[src/rtl/obi_rr_arbiter_if.sv]
// Bus bundle for the two-manager OBI round-robin arbiter: both manager ports
// and the single subordinate port. The slave modport is the arbiter's view.
interface obi_rr_arbiter_if #(
  parameter int OBI_AW = 32,
  parameter int OBI_DW = 32
) ();
  logic                m0_req,    m1_req;
  logic [OBI_AW-1:0]   m0_addr,   m1_addr;
  logic                m0_we,     m1_we;
  logic [OBI_DW/8-1:0] m0_be,     m1_be;
  logic [OBI_DW-1:0]   m0_wdata,  m1_wdata;
  logic                m0_rready, m1_rready;
  logic                m0_gnt,    m1_gnt;
  logic                m0_rvalid, m1_rvalid;
  logic                m0_err,    m1_err;
  logic [OBI_DW-1:0]   m0_rdata,  m1_rdata;

  logic                s_req, s_we, s_rready;
  logic [OBI_AW-1:0]   s_addr;
  logic [OBI_DW/8-1:0] s_be;
  logic [OBI_DW-1:0]   s_wdata;
  logic                s_gnt, s_rvalid, s_err;
  logic [OBI_DW-1:0]   s_rdata;

  modport slave (
    input  m0_req, m1_req, m0_addr, m1_addr, m0_we, m1_we, m0_be, m1_be,
           m0_wdata, m1_wdata, m0_rready, m1_rready,
           s_gnt, s_rvalid, s_err, s_rdata,
    output m0_gnt, m1_gnt, m0_rvalid, m1_rvalid, m0_err, m1_err,
           m0_rdata, m1_rdata,
           s_req, s_we, s_rready, s_addr, s_be, s_wdata
  );

  modport master (
    output m0_req, m1_req, m0_addr, m1_addr, m0_we, m1_we, m0_be, m1_be,
           m0_wdata, m1_wdata, m0_rready, m1_rready,
           s_gnt, s_rvalid, s_err, s_rdata,
    input  m0_gnt, m1_gnt, m0_rvalid, m1_rvalid, m0_err, m1_err,
           m0_rdata, m1_rdata,
           s_req, s_we, s_rready, s_addr, s_be, s_wdata
  );
endinterface

[src/rtl/obi_rr_arbiter.sv]
// Two-manager OBI arbiter: round-robin address phase, one outstanding
// transaction, response routing to the owner and an optional response timeout.
module obi_rr_arbiter #(
  parameter int OBI_AW  = 32,
  parameter int OBI_DW  = 32,
  parameter int TIMEOUT = 255
) (
  input  logic              clk,
  input  logic              reset_n,
  obi_rr_arbiter_if.slave   bus,
  output logic              timeout_o,
  output logic              busy_o
);
  typedef enum logic [1:0] {IDLE, RSP, ERR_RSP, DRAIN} state_e;

  localparam logic [OBI_DW-1:0] ERR_DATA = OBI_DW'(32'hDEAD_BEEF);
  localparam logic [15:0]       TO_LAST  = 16'(TIMEOUT - 1);

  state_e      state_q, state_d;
  logic        last_q, last_d;
  logic        lock_q, lock_d;
  logic        lock_sel_q, lock_sel_d;
  logic        owner_q, owner_d;
  logic        late_q, late_d;
  logic [15:0] cnt_q, cnt_d;

  logic [1:0]                     req, we, rready;
  logic [1:0][OBI_AW-1:0]         addr;
  logic [1:0][OBI_DW/8-1:0]       be;
  logic [1:0][OBI_DW-1:0]         wdata;
  logic [1:0]                     gnt, rvalid, err;
  logic [1:0][OBI_DW-1:0]         rdata;
  logic                           win, tmo_hit, tmo;

  assign req    = {bus.m1_req,    bus.m0_req};
  assign we     = {bus.m1_we,     bus.m0_we};
  assign rready = {bus.m1_rready, bus.m0_rready};
  assign addr   = {bus.m1_addr,   bus.m0_addr};
  assign be     = {bus.m1_be,     bus.m0_be};
  assign wdata  = {bus.m1_wdata,  bus.m0_wdata};

  // A stalled request keeps its winner so a late arrival cannot steal the slot.
  always_comb begin
    if (lock_q)          win = lock_sel_q;
    else if (&req)       win = ~last_q;
    else                 win = req[1] & ~req[0];
  end

  assign tmo_hit = (TIMEOUT != 0) && (cnt_q == TO_LAST) && !bus.s_rvalid;

  always_comb begin
    state_d      = state_q;
    last_d       = last_q;
    lock_d       = lock_q;
    lock_sel_d   = lock_sel_q;
    owner_d      = owner_q;
    late_d       = late_q;
    cnt_d        = cnt_q;
    bus.s_req    = 1'b0;
    bus.s_we     = 1'b0;
    bus.s_addr   = '0;
    bus.s_be     = '0;
    bus.s_wdata  = '0;
    bus.s_rready = 1'b0;
    gnt          = '0;
    rvalid       = '0;
    err          = '0;
    rdata        = '0;
    tmo          = 1'b0;
    // Outputs are forced quiet combinationally while reset is held.
    if (reset_n) begin
      unique case (state_q)
        IDLE: begin
          bus.s_req   = req[win];
          bus.s_we    = we[win];
          bus.s_addr  = addr[win];
          bus.s_be    = be[win];
          bus.s_wdata = wdata[win];
          gnt[win]    = bus.s_gnt;
          if (req[win] && bus.s_gnt) begin
            owner_d = win;
            last_d  = win;
            cnt_d   = '0;
            lock_d  = 1'b0;
            late_d  = 1'b0;
            state_d = RSP;
          end else if (req[win]) begin
            lock_d     = 1'b1;
            lock_sel_d = win;
          end else begin
            lock_d = 1'b0;
          end
        end
        RSP: begin
          bus.s_rready   = rready[owner_q];
          rvalid[owner_q] = bus.s_rvalid;
          err[owner_q]    = bus.s_err;
          rdata[owner_q]  = bus.s_rdata;
          if (bus.s_rvalid && rready[owner_q]) begin
            state_d = IDLE;
          end else if (tmo_hit) begin
            tmo     = 1'b1;
            late_d  = 1'b0;
            state_d = ERR_RSP;
          end
          if (!bus.s_rvalid && cnt_q != 16'hFFFF) cnt_d = cnt_q + 16'd1;
        end
        ERR_RSP: begin
          bus.s_rready    = 1'b1;
          rvalid[owner_q] = 1'b1;
          err[owner_q]    = 1'b1;
          rdata[owner_q]  = ERR_DATA;
          if (bus.s_rvalid) late_d = 1'b1;
          // A late response in this very cycle counts as already seen.
          if (rready[owner_q]) state_d = (late_q || bus.s_rvalid) ? IDLE : DRAIN;
        end
        DRAIN: begin
          bus.s_rready = 1'b1;
          if (bus.s_rvalid) state_d = IDLE;
        end
        default: state_d = IDLE;
      endcase
    end
  end

  always_ff @(posedge clk or negedge reset_n) begin
    if (!reset_n) begin
      state_q    <= IDLE;
      last_q     <= 1'b1;
      lock_q     <= 1'b0;
      lock_sel_q <= 1'b0;
      owner_q    <= 1'b0;
      late_q     <= 1'b0;
      cnt_q      <= '0;
    end else begin
      state_q    <= state_d;
      last_q     <= last_d;
      lock_q     <= lock_d;
      lock_sel_q <= lock_sel_d;
      owner_q    <= owner_d;
      late_q     <= late_d;
      cnt_q      <= cnt_d;
    end
  end

  assign bus.m0_gnt    = gnt[0];
  assign bus.m1_gnt    = gnt[1];
  assign bus.m0_rvalid = rvalid[0];
  assign bus.m1_rvalid = rvalid[1];
  assign bus.m0_err    = err[0];
  assign bus.m1_err    = err[1];
  assign bus.m0_rdata  = rdata[0];
  assign bus.m1_rdata  = rdata[1];
  assign timeout_o     = tmo;
  assign busy_o        = reset_n && (state_q != IDLE);
endmodule

[src/flat_wrapper.sv]
// flat-port wrapper written by rule: the top's interface ports become plain ports
module obi_rr_arbiter_flat 
#(
  parameter int OBI_AW  = 32,
  parameter int OBI_DW  = 32,
  parameter int TIMEOUT = 255
)
  (clk, reset_n, timeout_o, busy_o, bus_m0_req, bus_m1_req, bus_m0_addr, bus_m1_addr, bus_m0_we, bus_m1_we, bus_m0_be, bus_m1_be, bus_m0_wdata, bus_m1_wdata, bus_m0_rready, bus_m1_rready, bus_s_gnt, bus_s_rvalid, bus_s_err, bus_s_rdata, bus_m0_gnt, bus_m1_gnt, bus_m0_rvalid, bus_m1_rvalid, bus_m0_err, bus_m1_err, bus_m0_rdata, bus_m1_rdata, bus_s_req, bus_s_we, bus_s_rready, bus_s_addr, bus_s_be, bus_s_wdata);
  obi_rr_arbiter_if #(.OBI_AW(OBI_AW), .OBI_DW(OBI_DW)) bus_i ();
  input  logic clk;
  input  logic reset_n;
  output logic timeout_o;
  output logic busy_o;
  input wire logic [$bits(bus_i.m0_req)-1:0] bus_m0_req;
  input wire logic [$bits(bus_i.m1_req)-1:0] bus_m1_req;
  input wire logic [$bits(bus_i.m0_addr)-1:0] bus_m0_addr;
  input wire logic [$bits(bus_i.m1_addr)-1:0] bus_m1_addr;
  input wire logic [$bits(bus_i.m0_we)-1:0] bus_m0_we;
  input wire logic [$bits(bus_i.m1_we)-1:0] bus_m1_we;
  input wire logic [$bits(bus_i.m0_be)-1:0] bus_m0_be;
  input wire logic [$bits(bus_i.m1_be)-1:0] bus_m1_be;
  input wire logic [$bits(bus_i.m0_wdata)-1:0] bus_m0_wdata;
  input wire logic [$bits(bus_i.m1_wdata)-1:0] bus_m1_wdata;
  input wire logic [$bits(bus_i.m0_rready)-1:0] bus_m0_rready;
  input wire logic [$bits(bus_i.m1_rready)-1:0] bus_m1_rready;
  input wire logic [$bits(bus_i.s_gnt)-1:0] bus_s_gnt;
  input wire logic [$bits(bus_i.s_rvalid)-1:0] bus_s_rvalid;
  input wire logic [$bits(bus_i.s_err)-1:0] bus_s_err;
  input wire logic [$bits(bus_i.s_rdata)-1:0] bus_s_rdata;
  output wire logic [$bits(bus_i.m0_gnt)-1:0] bus_m0_gnt;
  output wire logic [$bits(bus_i.m1_gnt)-1:0] bus_m1_gnt;
  output wire logic [$bits(bus_i.m0_rvalid)-1:0] bus_m0_rvalid;
  output wire logic [$bits(bus_i.m1_rvalid)-1:0] bus_m1_rvalid;
  output wire logic [$bits(bus_i.m0_err)-1:0] bus_m0_err;
  output wire logic [$bits(bus_i.m1_err)-1:0] bus_m1_err;
  output wire logic [$bits(bus_i.m0_rdata)-1:0] bus_m0_rdata;
  output wire logic [$bits(bus_i.m1_rdata)-1:0] bus_m1_rdata;
  output wire logic [$bits(bus_i.s_req)-1:0] bus_s_req;
  output wire logic [$bits(bus_i.s_we)-1:0] bus_s_we;
  output wire logic [$bits(bus_i.s_rready)-1:0] bus_s_rready;
  output wire logic [$bits(bus_i.s_addr)-1:0] bus_s_addr;
  output wire logic [$bits(bus_i.s_be)-1:0] bus_s_be;
  output wire logic [$bits(bus_i.s_wdata)-1:0] bus_s_wdata;
  assign bus_i.m0_req = bus_m0_req;
  assign bus_i.m1_req = bus_m1_req;
  assign bus_i.m0_addr = bus_m0_addr;
  assign bus_i.m1_addr = bus_m1_addr;
  assign bus_i.m0_we = bus_m0_we;
  assign bus_i.m1_we = bus_m1_we;
  assign bus_i.m0_be = bus_m0_be;
  assign bus_i.m1_be = bus_m1_be;
  assign bus_i.m0_wdata = bus_m0_wdata;
  assign bus_i.m1_wdata = bus_m1_wdata;
  assign bus_i.m0_rready = bus_m0_rready;
  assign bus_i.m1_rready = bus_m1_rready;
  assign bus_i.s_gnt = bus_s_gnt;
  assign bus_i.s_rvalid = bus_s_rvalid;
  assign bus_i.s_err = bus_s_err;
  assign bus_i.s_rdata = bus_s_rdata;
  assign bus_m0_gnt = bus_i.m0_gnt;
  assign bus_m1_gnt = bus_i.m1_gnt;
  assign bus_m0_rvalid = bus_i.m0_rvalid;
  assign bus_m1_rvalid = bus_i.m1_rvalid;
  assign bus_m0_err = bus_i.m0_err;
  assign bus_m1_err = bus_i.m1_err;
  assign bus_m0_rdata = bus_i.m0_rdata;
  assign bus_m1_rdata = bus_i.m1_rdata;
  assign bus_s_req = bus_i.s_req;
  assign bus_s_we = bus_i.s_we;
  assign bus_s_rready = bus_i.s_rready;
  assign bus_s_addr = bus_i.s_addr;
  assign bus_s_be = bus_i.s_be;
  assign bus_s_wdata = bus_i.s_wdata;
  obi_rr_arbiter #(.OBI_AW(OBI_AW), .OBI_DW(OBI_DW), .TIMEOUT(TIMEOUT)) u_core (.clk(clk), .reset_n(reset_n), .bus(bus_i), .timeout_o(timeout_o), .busy_o(busy_o));
endmodule
[config.mk]
export PLATFORM = asap7
export DESIGN_NAME = obi_rr_arbiter_flat
export DESIGN_NICKNAME = d
export VERILOG_FILES = /design/src/rtl/obi_rr_arbiter_if.sv /design/src/rtl/obi_rr_arbiter.sv /design/src/flat_wrapper.sv
export SDC_FILE = /design/constraint.sdc
export NUM_CORES = 1
export LEC_CHECK = 0
export ABC_AREA = 1
export BUFFER_PORTS_ARGS = -buffer_cell BUFx2_ASAP7_75t_R
export CAP_MARGIN = 20
export CORE_MARGIN = 2.5
export CORE_UTILIZATION = 39
export CORNER = WC
export CTS_CLUSTER_DIAMETER = 50
export DETAILED_ROUTE_END_ITERATION = 6
export GPL_TIMING_DRIVEN = 0
export PLACE_DENSITY = 0.79
export SYNTH_ARGS = -nofsm -noshare
export SYNTH_HDL_FRONTEND = slang
export SYNTH_SLANG_ARGS = --single-unit
export TNS_END_PERCENT = 1
[constraint.sdc]
# times in ps, capacitances in fF
create_clock -name clk -period 480 [get_ports clk]
set_clock_uncertainty 10 [all_clocks]
set_input_delay 72 -clock clk [delete_from_list [all_inputs] [get_ports clk]]
set_output_delay 72 -clock clk [all_outputs]
set_load 3 [all_outputs]
==> qor.yml, run 1 <==
status: "finished, violations left"
violations: "setup timing"
ys_seq_elements: 23
hpwl_um: 2250
grt.total_usage_pct: 10.6
final_common_cell: "BUFx2"
layout_common_cells: "244 x BUFx2, 142 x OA21x2, 84 x BUFx3, 64 x AO21x1, 56 x BUFx6f"
clk_pin_slew_worst_paths_ps: 39
path_class: "register to output port"
cts_sinks: 23
nets: 1032
grt_use_m2_pct: 18.1
m3_usage_pct: 19.6
syn_inst: 482
max_freq_mhz: 1920
hold_ws_ps: 15.4
r2r_end: "u_core.cnt_q[0]"
finalCritPeriodShare_pct: 108
h-tree-depth: 1
synth_ff_type: "DFFASRHQNx1"
die_x_um: 16.6
io_pins: 322
diodes: 0
die_y_um: 16.6
worstSetupEndpointType: "output port"
rows: 42
synth.cell_area_sq_um: 52.7
routedWlPerCell_um: 2.77
remaining_drc_errors: 0
synth_cell_type_count: 25
clk_latency_ps: 78
drive_above_1_share_pct: 68.8
cts_root_buf: "BUFx4"
grt_setup_unrepaired: "true"
grt_pass1_vias: 5680
crit_fanout: 10
portBuffers: 320
start_kind: "register"
grt_max_degree: 31
drt-initial-drc-count: 158
async_flop_share_pct: 100
vias: 6357
die_area_sq_um: 276
crit_required_ps: 398
top_usage_layer: "M3"
setup_viol: 150
numCtsBuffers: 3
hold_buffers: 0
crit_path_end: "bus_s_addr[12]"
core_sq_um: 131
drt-pass1-iter-count: 4
ant_nets: 0
arrival_ps: 438
final_area_sq_um: 87.7
ys_seq_area_share_pct: 16.6
wl_um: 2590
slew_viol_final: 0
cts_tree: "built"
area_growth_pct: 66.6
hold_violations: 0
r2r_cells: 8
pwr_density_cell_mw_per_mm2: 7280
regToRegSetupSlack_ps: -24
grt_overflow_total: 0
place_area_sq_um: 79.4
gp_congestion: 0.637
p_leak_uw: 1.43
fin_crit_ps: 520
m4_usage_pct: 7.87
hold_path_class: "input port to asynchronous set/reset pin"
rr_startpoint: "u_core.cnt_q[9]"
crit_path_start: "u_core.lock_q"
via_per_inst: 6.79
grt_pass1_wl_um: 3640
yosys_warnings: 1
syn_avg_cell_area_sq_um: 0.109
initial_core_util_pct: 40.2
max_slew.worst_pin.slew_ps: 223
cap_violations: 0
peakVddDrop_v: 0.00235
cts_buffer_depth: 2
finalWorstSetupSlack_ps: -39.7
slew-limit-headroom_pct: 30.2
worst max-delay path: stages, from the launching register on:
cell and delay, ps:
DFFASRHQNx1 109, AND2x2 45, AOI21x1 32, BUFx6f 41, BUFx6f 32, OA21x2 33, OA21x2 31, BUFx2 35
kinds of logic after synthesis:
| group | count (synthesis) | share of synthesized area [%] |
|---|---|---|
| compound gates | 238 | 45.3 |
| simple gates | 140 | 28.5 |
| buf+inv | 80 | 9.55 |
| flops | 23 | 16.6 |
| other cells | 1 | 0.0830 |
cell usage after synthesis (all sizes together) (2+ instances only):
cell,number,area [sq um]
NOR2,26,2.51
BUF,41,3.27
OR3,8,0.700
AND2,29,2.54
AND4,2,0.219
OAI21,24,2.80
NOR3,2,0.321
DFFASRHQN,23,8.72
NAND3,28,4.49
NAND2,36,3.44
AOI21,7,0.816
OA21,142,14.5
AND3,9,0.787
INV,39,1.76
AO21,64,5.60
flip-flops by register name, summed over array words and instances (netlist names):
register	count
u_core.cnt_q	16
u_core.state_q	2
u_core.last_q	1
u_core.late_q	1
u_core.lock_q	1
u_core.lock_sel_q	1
u_core.owner_q	1
worst min path at each step:
stage	startpoint	to	slack, ps	cells after the start
floorplan	reset_n	u_core.last_q	19	0
global placement	u_core.lock_sel_q	u_core.lock_sel_q	75	1
detailed placement	u_core.lock_sel_q	u_core.lock_sel_q	77	1
CTS	reset_n	u_core.cnt_q[11]	17	1
finish	reset_n	u_core.cnt_q[13]	15	1
global route	reset_n	u_core.cnt_q[13]	18	1
power by group:
part,switching (uW),internal [uW]
logic,271,285
clock network,14.3,15.7
registers,7.77,42.4
total,294,344
metal layers:
| layer | wire length [um] | vias up |
|---|---|---|
| M7 | 0 | - |
| M6 | 0 | 0 |
| M5 | 295 | 2 |
| M4 | 436 | 185 |
| M3 | 1100 | 592 |
| M2 | 755 | 3207 |
| M1 | - | 2371 |
stage by stage:
stage               power, uW  cells  utilization [%]  TNS (ps)  setup slack [ps]
floorplan                 386    504                -         0             0.762
global placement          513    908             60.6     -7133             -61.3
detailed placement        518    908             60.6     -8304             -71.7
CTS                       622    932             65.2     -5029             -41.7
global route              662    936             67.0     -6558             -54.3
finish                    639    936             67.0     -4275             -39.7
final cells by class:
cell class              count  area, sq um
multi-input cells         378         39.6
well taps                  84         2.45
plain buffers              41         5.09
tie cells                  23         1.01
inverters                  39         1.85
repair buffers            344         28.5
flip-flops and latches     23         8.72
clock buffers               4        0.510
fillers                   649         43.3
repair_timing:
item	in CTS	in global routing
setup buffers	19	4
resized for setup	163	71
gates cloned	1	0
setup endpoints to repair	160	163
endpoints found under the hold margin	0	0
pin swaps	25	44
(Power assumes the default switching activity.)
==> run 2, diff against run 1 <==
- PLACE_DENSITY: 0.79 -> 0.92
- clock period: 480 -> 460 ps (I/O delays scaled with it)
==> run 2 against run 1 <==
Compared with the run above: the flow still finishes with violations (setup timing); critical path depth down 1; clock power down 17%; via count up 1.0%; first-iteration DRC count up 15%; cell count down 0.64%; sequential cell count unchanged; non-clock buffer count down 7; critical path type unchanged; critical endpoint is now bus_m1_rdata[0].
==> qor.yml, run 2 (synthesis gave the netlist of run 1 again) <==
peakVddDrop_v: 0.00254  # was 0.00235 V
arrival_ps: 452  # was 438 ps
via_per_inst: 6.90  # was 6.79
hold_violations: 0  # unchanged
hold_path_class: "input port to asynchronous set/reset pin"  # unchanged
p_leak_uw: 1.43  # about the same
grt_overflow_total: 0  # unchanged
path_class: "register to output port"  # unchanged
clk_latency_ps: 78  # about the same
grt_setup_unrepaired: "true"  # unchanged
drt-initial-drc-count: 182  # was 158
routedWlPerCell_um: 2.87  # was 2.77 um
grt_max_degree: 31  # unchanged
switchingPower_uw: 305  # was 294 uW
internal-power_uw: 336  # was 344 uW
m4_length_um: 439  # was 436 um
hpwl_um: 2190  # was 2250 um
grt.total_usage_pct: 10.8  # was 10.6%
wl_m3_um: 1190  # was 1100 um
cap_violations: 0  # unchanged
core_sq_um: 131  # unchanged
dp.cells: 908  # unchanged
die_y_um: 16.6  # unchanged
wl_m2_um: 761  # was 755 um
rows: 42  # unchanged
cts_root_buf: "BUFx4"  # unchanged
slew-limit-headroom_pct: 35.1  # was 30.2%
portBuffers: 320  # unchanged
io_pins: 322  # unchanged
start_kind: "register"  # unchanged
layout_common_cells: "260 x BUFx2, 142 x OA21x2, 64 x AO21x1, 61 x BUFx3, 56 x BUFx6f"  # was 244 x BUFx2, 142 x OA21x2, 84 x BUFx3, 64 x AO21x1, 56 x BUFx6f
finalNonFillerCells: 930  # was 936
crit_fanout: 10  # unchanged
max_slew.worst_pin.slew_ps: 208  # was 223 ps
violations: "setup timing"  # unchanged
seqPwrFrac_pct: 8.3  # was 7.9%
cts_sinks: 23  # unchanged
h-tree-depth: 1  # unchanged
remaining_drc_errors: 0  # unchanged
cts_tree: "built"  # unchanged
gp_congestion: 0.586  # was 0.637
top_register: "u_core.cnt_q"  # unchanged
vias: 6421  # was 6357
die_area_sq_um: 276  # unchanged
worstSetupEndpointType: "output port"  # unchanged
rr_startpoint: "u_core.cnt_q[10]"  # was u_core.cnt_q[9]
comb_power_share_pct: 87.8  # was 87.4%
diodes: 0  # unchanged
crit_path_top_delay_cell: "DFFASRHQNx1"  # unchanged
hold_ws_ps: 8.15  # was 15.4 ps
pwr_density_cell_mw_per_mm2: 7390  # was 7280 mW/mm^2
top_regs: "u_core.cnt_q: 16 flops, u_core.state_q: 2 flops"  # unchanged
finalCritPeriodShare_pct: 115
crit_path_start: "u_core.state_q[1]"  # was u_core.lock_q
final_common_cell: "BUFx2"  # unchanged
slowest_delay_ps: 109  # about the same
finalWorstSetupSlack_ps: -70.6  # was -39.7 ps
max_freq_mhz: 1880
clockPowerShare_pct: 3.9  # was 4.7%
switching_share_pct: 47.4  # was 46.0%
area_growth_pct: 64.9  # was 66.6%
grt_pass1_wl_um: 3710  # was 3640 um
setup_viol: 160  # was 150
nets: 1026  # was 1032
largest_register_ffs: 16  # unchanged
fin_crit_ps: 531
wl_um: 2670  # was 2590 um
drt-pass1-iter-count: 4  # unchanged
cpMostUsedCell: "BUFx3"
ant_nets: 0  # unchanged
cts_buffer_depth: 2  # unchanged
drive_above_1_share_pct: 68.4  # was 68.8%
status: "finished, violations left"  # unchanged
numCtsBuffers: 3  # unchanged
initial_core_util_pct: 40.2  # unchanged
slew_viol_final: 0  # unchanged
crit_required_ps: 381  # was 398 ps
crit_chain: "BUFx3 -> NOR2x1 -> AND3x2 -> BUFx3 -> AO21x1 -> BUFx2"  # was AND2x2 -> AOI21x1 -> BUFx6f -> BUFx6f -> OA21x2 -> OA21x2 -> BUFx2
grt_pass1_vias: 5800  # was 5680
die_x_um: 16.6  # unchanged
clk_pin_slew_worst_paths_ps: 40  # was 39 ps
hold_buffers: 0  # unchanged
[run 2: power by group through the flow]
stage / clock, uW / combinational [uW] / sequential (uW)
after global routing: 26.8 / 585 / 53.8
after CTS: 25.3 / 543 / 53.0
after floorplan: 0 / 348 / 55.1
final: 25.0 / 564 / 53.0
after detailed placement: 0 / 482 / 57.0
after global placement: 0 / 478 / 56.7
[run 2: final cells by class]
class	count	area (sq um)
Timing Repair Buffer	337	27.7
Multi-Input combinational cell	379	39.7
Tie cell	23	1.01
Buffer	41	5.06
Fill cell	645	44.2
Sequential cell	23	8.72
Tap cell	84	2.45
Inverter	39	1.85
Clock buffer	4	0.379
[run 2: stage by stage]
step	utilization [%]	worst slack [ps]	area (sq um)	power, uW	TNS (ps)
global route	66.3	-81.8	86.9	665	-11038
floorplan	-	-19.2	53.6	403	-741
global placement	60.6	-86.3	79.4	535	-10215
CTS	65.3	-61.0	85.6	622	-8247
finish	66.3	-70.6	86.9	642	-8836
detailed placement	60.6	-94.0	79.4	539	-10995
[run 2: path summary, 6_finish.rpt]
check | end | slack [ps] | depth (start not counted)
setup / recovery | bus_m1_rdata[0] | -71 | 6
hold / removal | u_core.cnt_q[15] | 8 | 1
setup reg to reg | u_core.cnt_q[6] | -51 | 8
hold reg to reg | u_core.lock_sel_q | 75 | 1
max in group asynchronous | u_core.last_q | 329 | 1
min in group clk | u_core.owner_q | 39 | 3
[run 2: critical path: cells and delay by family (launching register included)]
kind | cells | cell delay (ps)
buf+inv | 3 | 135
flops | 1 | 109
simple gates | 2 | 94
compound gates | 1 | 32
[run 2: routing by layer]
layer	up-vias	global-route usage, %
M1	2360	-
M7	-	0
M3	625	21.3
M6	0	0
M5	4	5.87
M2	3235	18.4
M4	197	7.48
[run 2: repair_timing]
| action | in CTS | in global routing |
|---|---|---|
| setup endpoints to repair | 163 | 162 |
| gates cloned | 4 | 0 |
| setup buffers | 14 | 0 |
| pin swaps | 56 | 15 |
| resized for setup | 171 | 42 |
==> run 3, diff against run 2 <==
--- a/config.mk
+++ b/config.mk
@@ -16,3 +16,3 @@
 export GPL_TIMING_DRIVEN = 0
-export PLACE_DENSITY = 0.92
+export PLACE_DENSITY = 0.8
 export SYNTH_ARGS = -nofsm -noshare
--- a/constraint.sdc
+++ b/constraint.sdc
@@ -5,2 +5,2 @@
 set_output_delay 69 -clock clk [all_outputs]
-set_load 3 [all_outputs]
+set_load 10 [all_outputs]
==> run 3 against run 2 <==
Compared with the run above: the flow still finishes with violations (setup timing); clock power up 7%; critical path depth grew 1; global-route usage increased by 0.86 points; largest power group unchanged.
==> qor.yml, run 3 (synthesis gave the netlist of run 1 again) <==
grt_overflow_total: 0  # unchanged
power_uw: 957  # was 642 uW
violations: "setup timing"  # unchanged
multi_input_area_sq_um: 40.8  # was 39.7 sq um
diodes: 0  # unchanged
via_per_inst: 7.09  # was 6.90
top_regs: "u_core.cnt_q: 16 flops, u_core.state_q: 2 flops"  # unchanged
pwr_density_cell_mw_per_mm2: 9800  # was 7390 mW/mm^2
grt_pass1_wl_um: 3970  # was 3710 um
cap_violations: 0  # unchanged
crit_chain: "BUFx3 -> NOR2x2 -> NAND2x2 -> NOR2x2 -> BUFx3 -> AO21x1 -> BUFx6f"  # was BUFx3 -> NOR2x1 -> AND3x2 -> BUFx3 -> AO21x1 -> BUFx2
cts_sinks: 23  # unchanged
grt_pass1_vias: 5827  # was 5800
worstSetupEndpointType: "output port"  # unchanged
clk_pin_slew_worst_paths_ps: 45  # was 40 ps
drt-initial-drc-count: 126  # was 182
path_delay_family: "buffers and inverters"  # unchanged
wl_m2_um: 825  # was 761 um
routedWlPerCell_um: 3.15  # was 2.87 um
finalCritPeriodShare_pct: 116  # was 115%
filler_cell_count: 576  # was 645
crit_path_top_delay_cell: "DFFASRHQNx1"  # unchanged
fin_crit_ps: 534  # was 531 ps
layout_common_cells: "193 x BUFx2, 162 x BUFx6f, 142 x OA21x2, 44 x AO21x2, 31 x INVx1"  # was 260 x BUFx2, 142 x OA21x2, 64 x AO21x1, 61 x BUFx3, 56 x BUFx6f
peakVddDrop_v: 0.00437  # was 0.00254 V
status: "finished, violations left"  # unchanged
grt_use_m2_pct: 20.0  # was 18.4%
clockPowerShare_pct: 2.8  # was 3.9%
final-seq-area_sq_um: 8.72  # unchanged
wl_um: 2960  # was 2670 um
initial_core_util_pct: 40.2  # unchanged
grt_setup_unrepaired: "true"  # unchanged
comb_power_share_pct: 91.8  # was 87.8%
path_buf_inv: 3  # unchanged
max_slew.worst_pin.slew_ps: 214  # was 208 ps
path_class: "register to output port"  # unchanged
hold_ws_ps: 5.22  # was 8.15 ps
final_common_cell: "BUFx2"  # unchanged
largest_register_ffs: 16  # unchanged
gp_congestion: 0.611  # was 0.586
area_growth_pct: 85.3  # was 64.9%
max_freq_mhz: 1870  # was 1880 MHz
dp.cells: 908  # unchanged
h-tree-depth: 1  # unchanged
ant_nets: 0  # unchanged
wl_m3_um: 1320  # was 1190 um
clk_latency_ps: 80  # was 78 ps
top_register: "u_core.cnt_q"  # unchanged
dp_worst_setup_slack_ps: -94.8  # was -94.0 ps
slew_viol_final: 0  # unchanged
crit_fanout: 5  # was 10
nets: 1037  # was 1026
switching_share_pct: 55.0  # was 47.4%
portBuffers: 320  # unchanged
internal-power_uw: 429  # was 336 uW
m3_usage_pct: 22.3  # was 21.3%
hold_buffers: 0  # unchanged
hold_path_class: "input port to asynchronous set/reset pin"  # unchanged
rows: 42  # unchanged
switchingPower_uw: 526  # was 305 uW
remaining_drc_errors: 0  # unchanged
drive_above_1_share_pct: 74.0  # was 68.4%
io_pins: 322  # unchanged
numCtsBuffers: 3  # unchanged
die_x_um: 16.6  # unchanged
die_y_um: 16.6  # unchanged
m4_length_um: 505  # was 439 um
cts_buffer_depth: 2  # unchanged
crit_required_ps: 381  # about the same
hpwl_um: 2240  # was 2190 um
cts_root_buf: "BUFx4"  # unchanged
slowest_delay_ps: 106  # was 109 ps
start_kind: "register"  # unchanged
grt_max_degree: 31  # unchanged
die_area_sq_um: 276  # unchanged
grt.total_usage_pct: 11.6  # was 10.8%
m4_usage_pct: 8.37  # was 7.48%
drt-pass1-iter-count: 4  # unchanged
hold_violations: 0  # unchanged
seqPwrFrac_pct: 5.4  # was 8.3%
vias: 6669  # was 6421
setup_viol: 159  # was 160
arrival_ps: 455  # was 452 ps
core_sq_um: 131  # unchanged
finalWorstSetupSlack_ps: -74.4  # was -70.6 ps
slew-limit-headroom_pct: 33.1  # was 35.1%
p_leak_uw: 1.91  # was 1.43 uW
top_usage_layer: "M3"  # unchanged
cts_tree: "built"  # unchanged
finalNonFillerCells: 941  # was 930
run 3: cell type report:
class	count	area share [%]
tie	23	1.03
tap	84	2.51
buffer	41	5.53
sequential	23	8.93
multi-input combinational	380	41.8
inverter	39	1.96
clock inverter	1	0.0896
timing repair buffer	346	37.8
timing repair inverter	1	0.0598
clock buffer	3	0.314
run 3: final timing paths:
kind / start / to / slack (ps) / depth (start not counted)
setup / recovery: u_core.state_q[0] / bus_m0_rdata[1] / -74 / 7
hold / removal: reset_n / u_core.cnt_q[12] / 5 / 1
setup reg to reg: u_core.state_q[0] / u_core.cnt_q[4] / -59 / 12
hold reg to reg: u_core.lock_sel_q / u_core.lock_sel_q / 74 / 1
max in group asynchronous: reset_n / u_core.last_q / 329 / 1
min in group clk: bus_m1_req / u_core.owner_q / 35 / 3
run 3: metrics by stage:
step / utilization (%) / cell area (sq um) / TNS, ps
global route: 74.5 / 97.6 / -11838
CTS: 71.1 / 93.1 / -9864
finish: 74.5 / 97.6 / -9567
detailed placement: 61.1 / 80.1 / -12515
floorplan: - / 54.3 / -635
global placement: 61.1 / 80.1 / -12425
run 3: repair_timing:
item | 4_1_cts | 5_1_grt
gates cloned | 5 | 2
endpoints found under the setup margin | 163 | 163
pin swaps | 43 | 17
setup buffers | 17 | 5
resized for setup | 428 | 133
run 3: layer usage:
layer	vias up	share of wire [%]
M7	-	0
M6	0	0
M5	4	10
M4	207	17
M3	689	45
M2	3385	28
M1	2384	-
run 3: worst reg2reg max path, delay by kind of cell, from the launching register on:
kind            cells  stage delay (ps)
simple gates        4              105
buf+inv             6              226
flops               1              113
compound gates      2               45
run 3: power by group through the flow:
stage | Sequential (uW) | Combinational [uW] | Clock, uW
finish | 52.1 | 878 | 26.8
global route | 52.7 | 899 | 27.9
CTS | 52.0 | 809 | 26.5
detailed placement | 56.8 | 681 | 0
global placement | 56.8 | 679 | 0
floorplan | 55.2 | 544 | 0
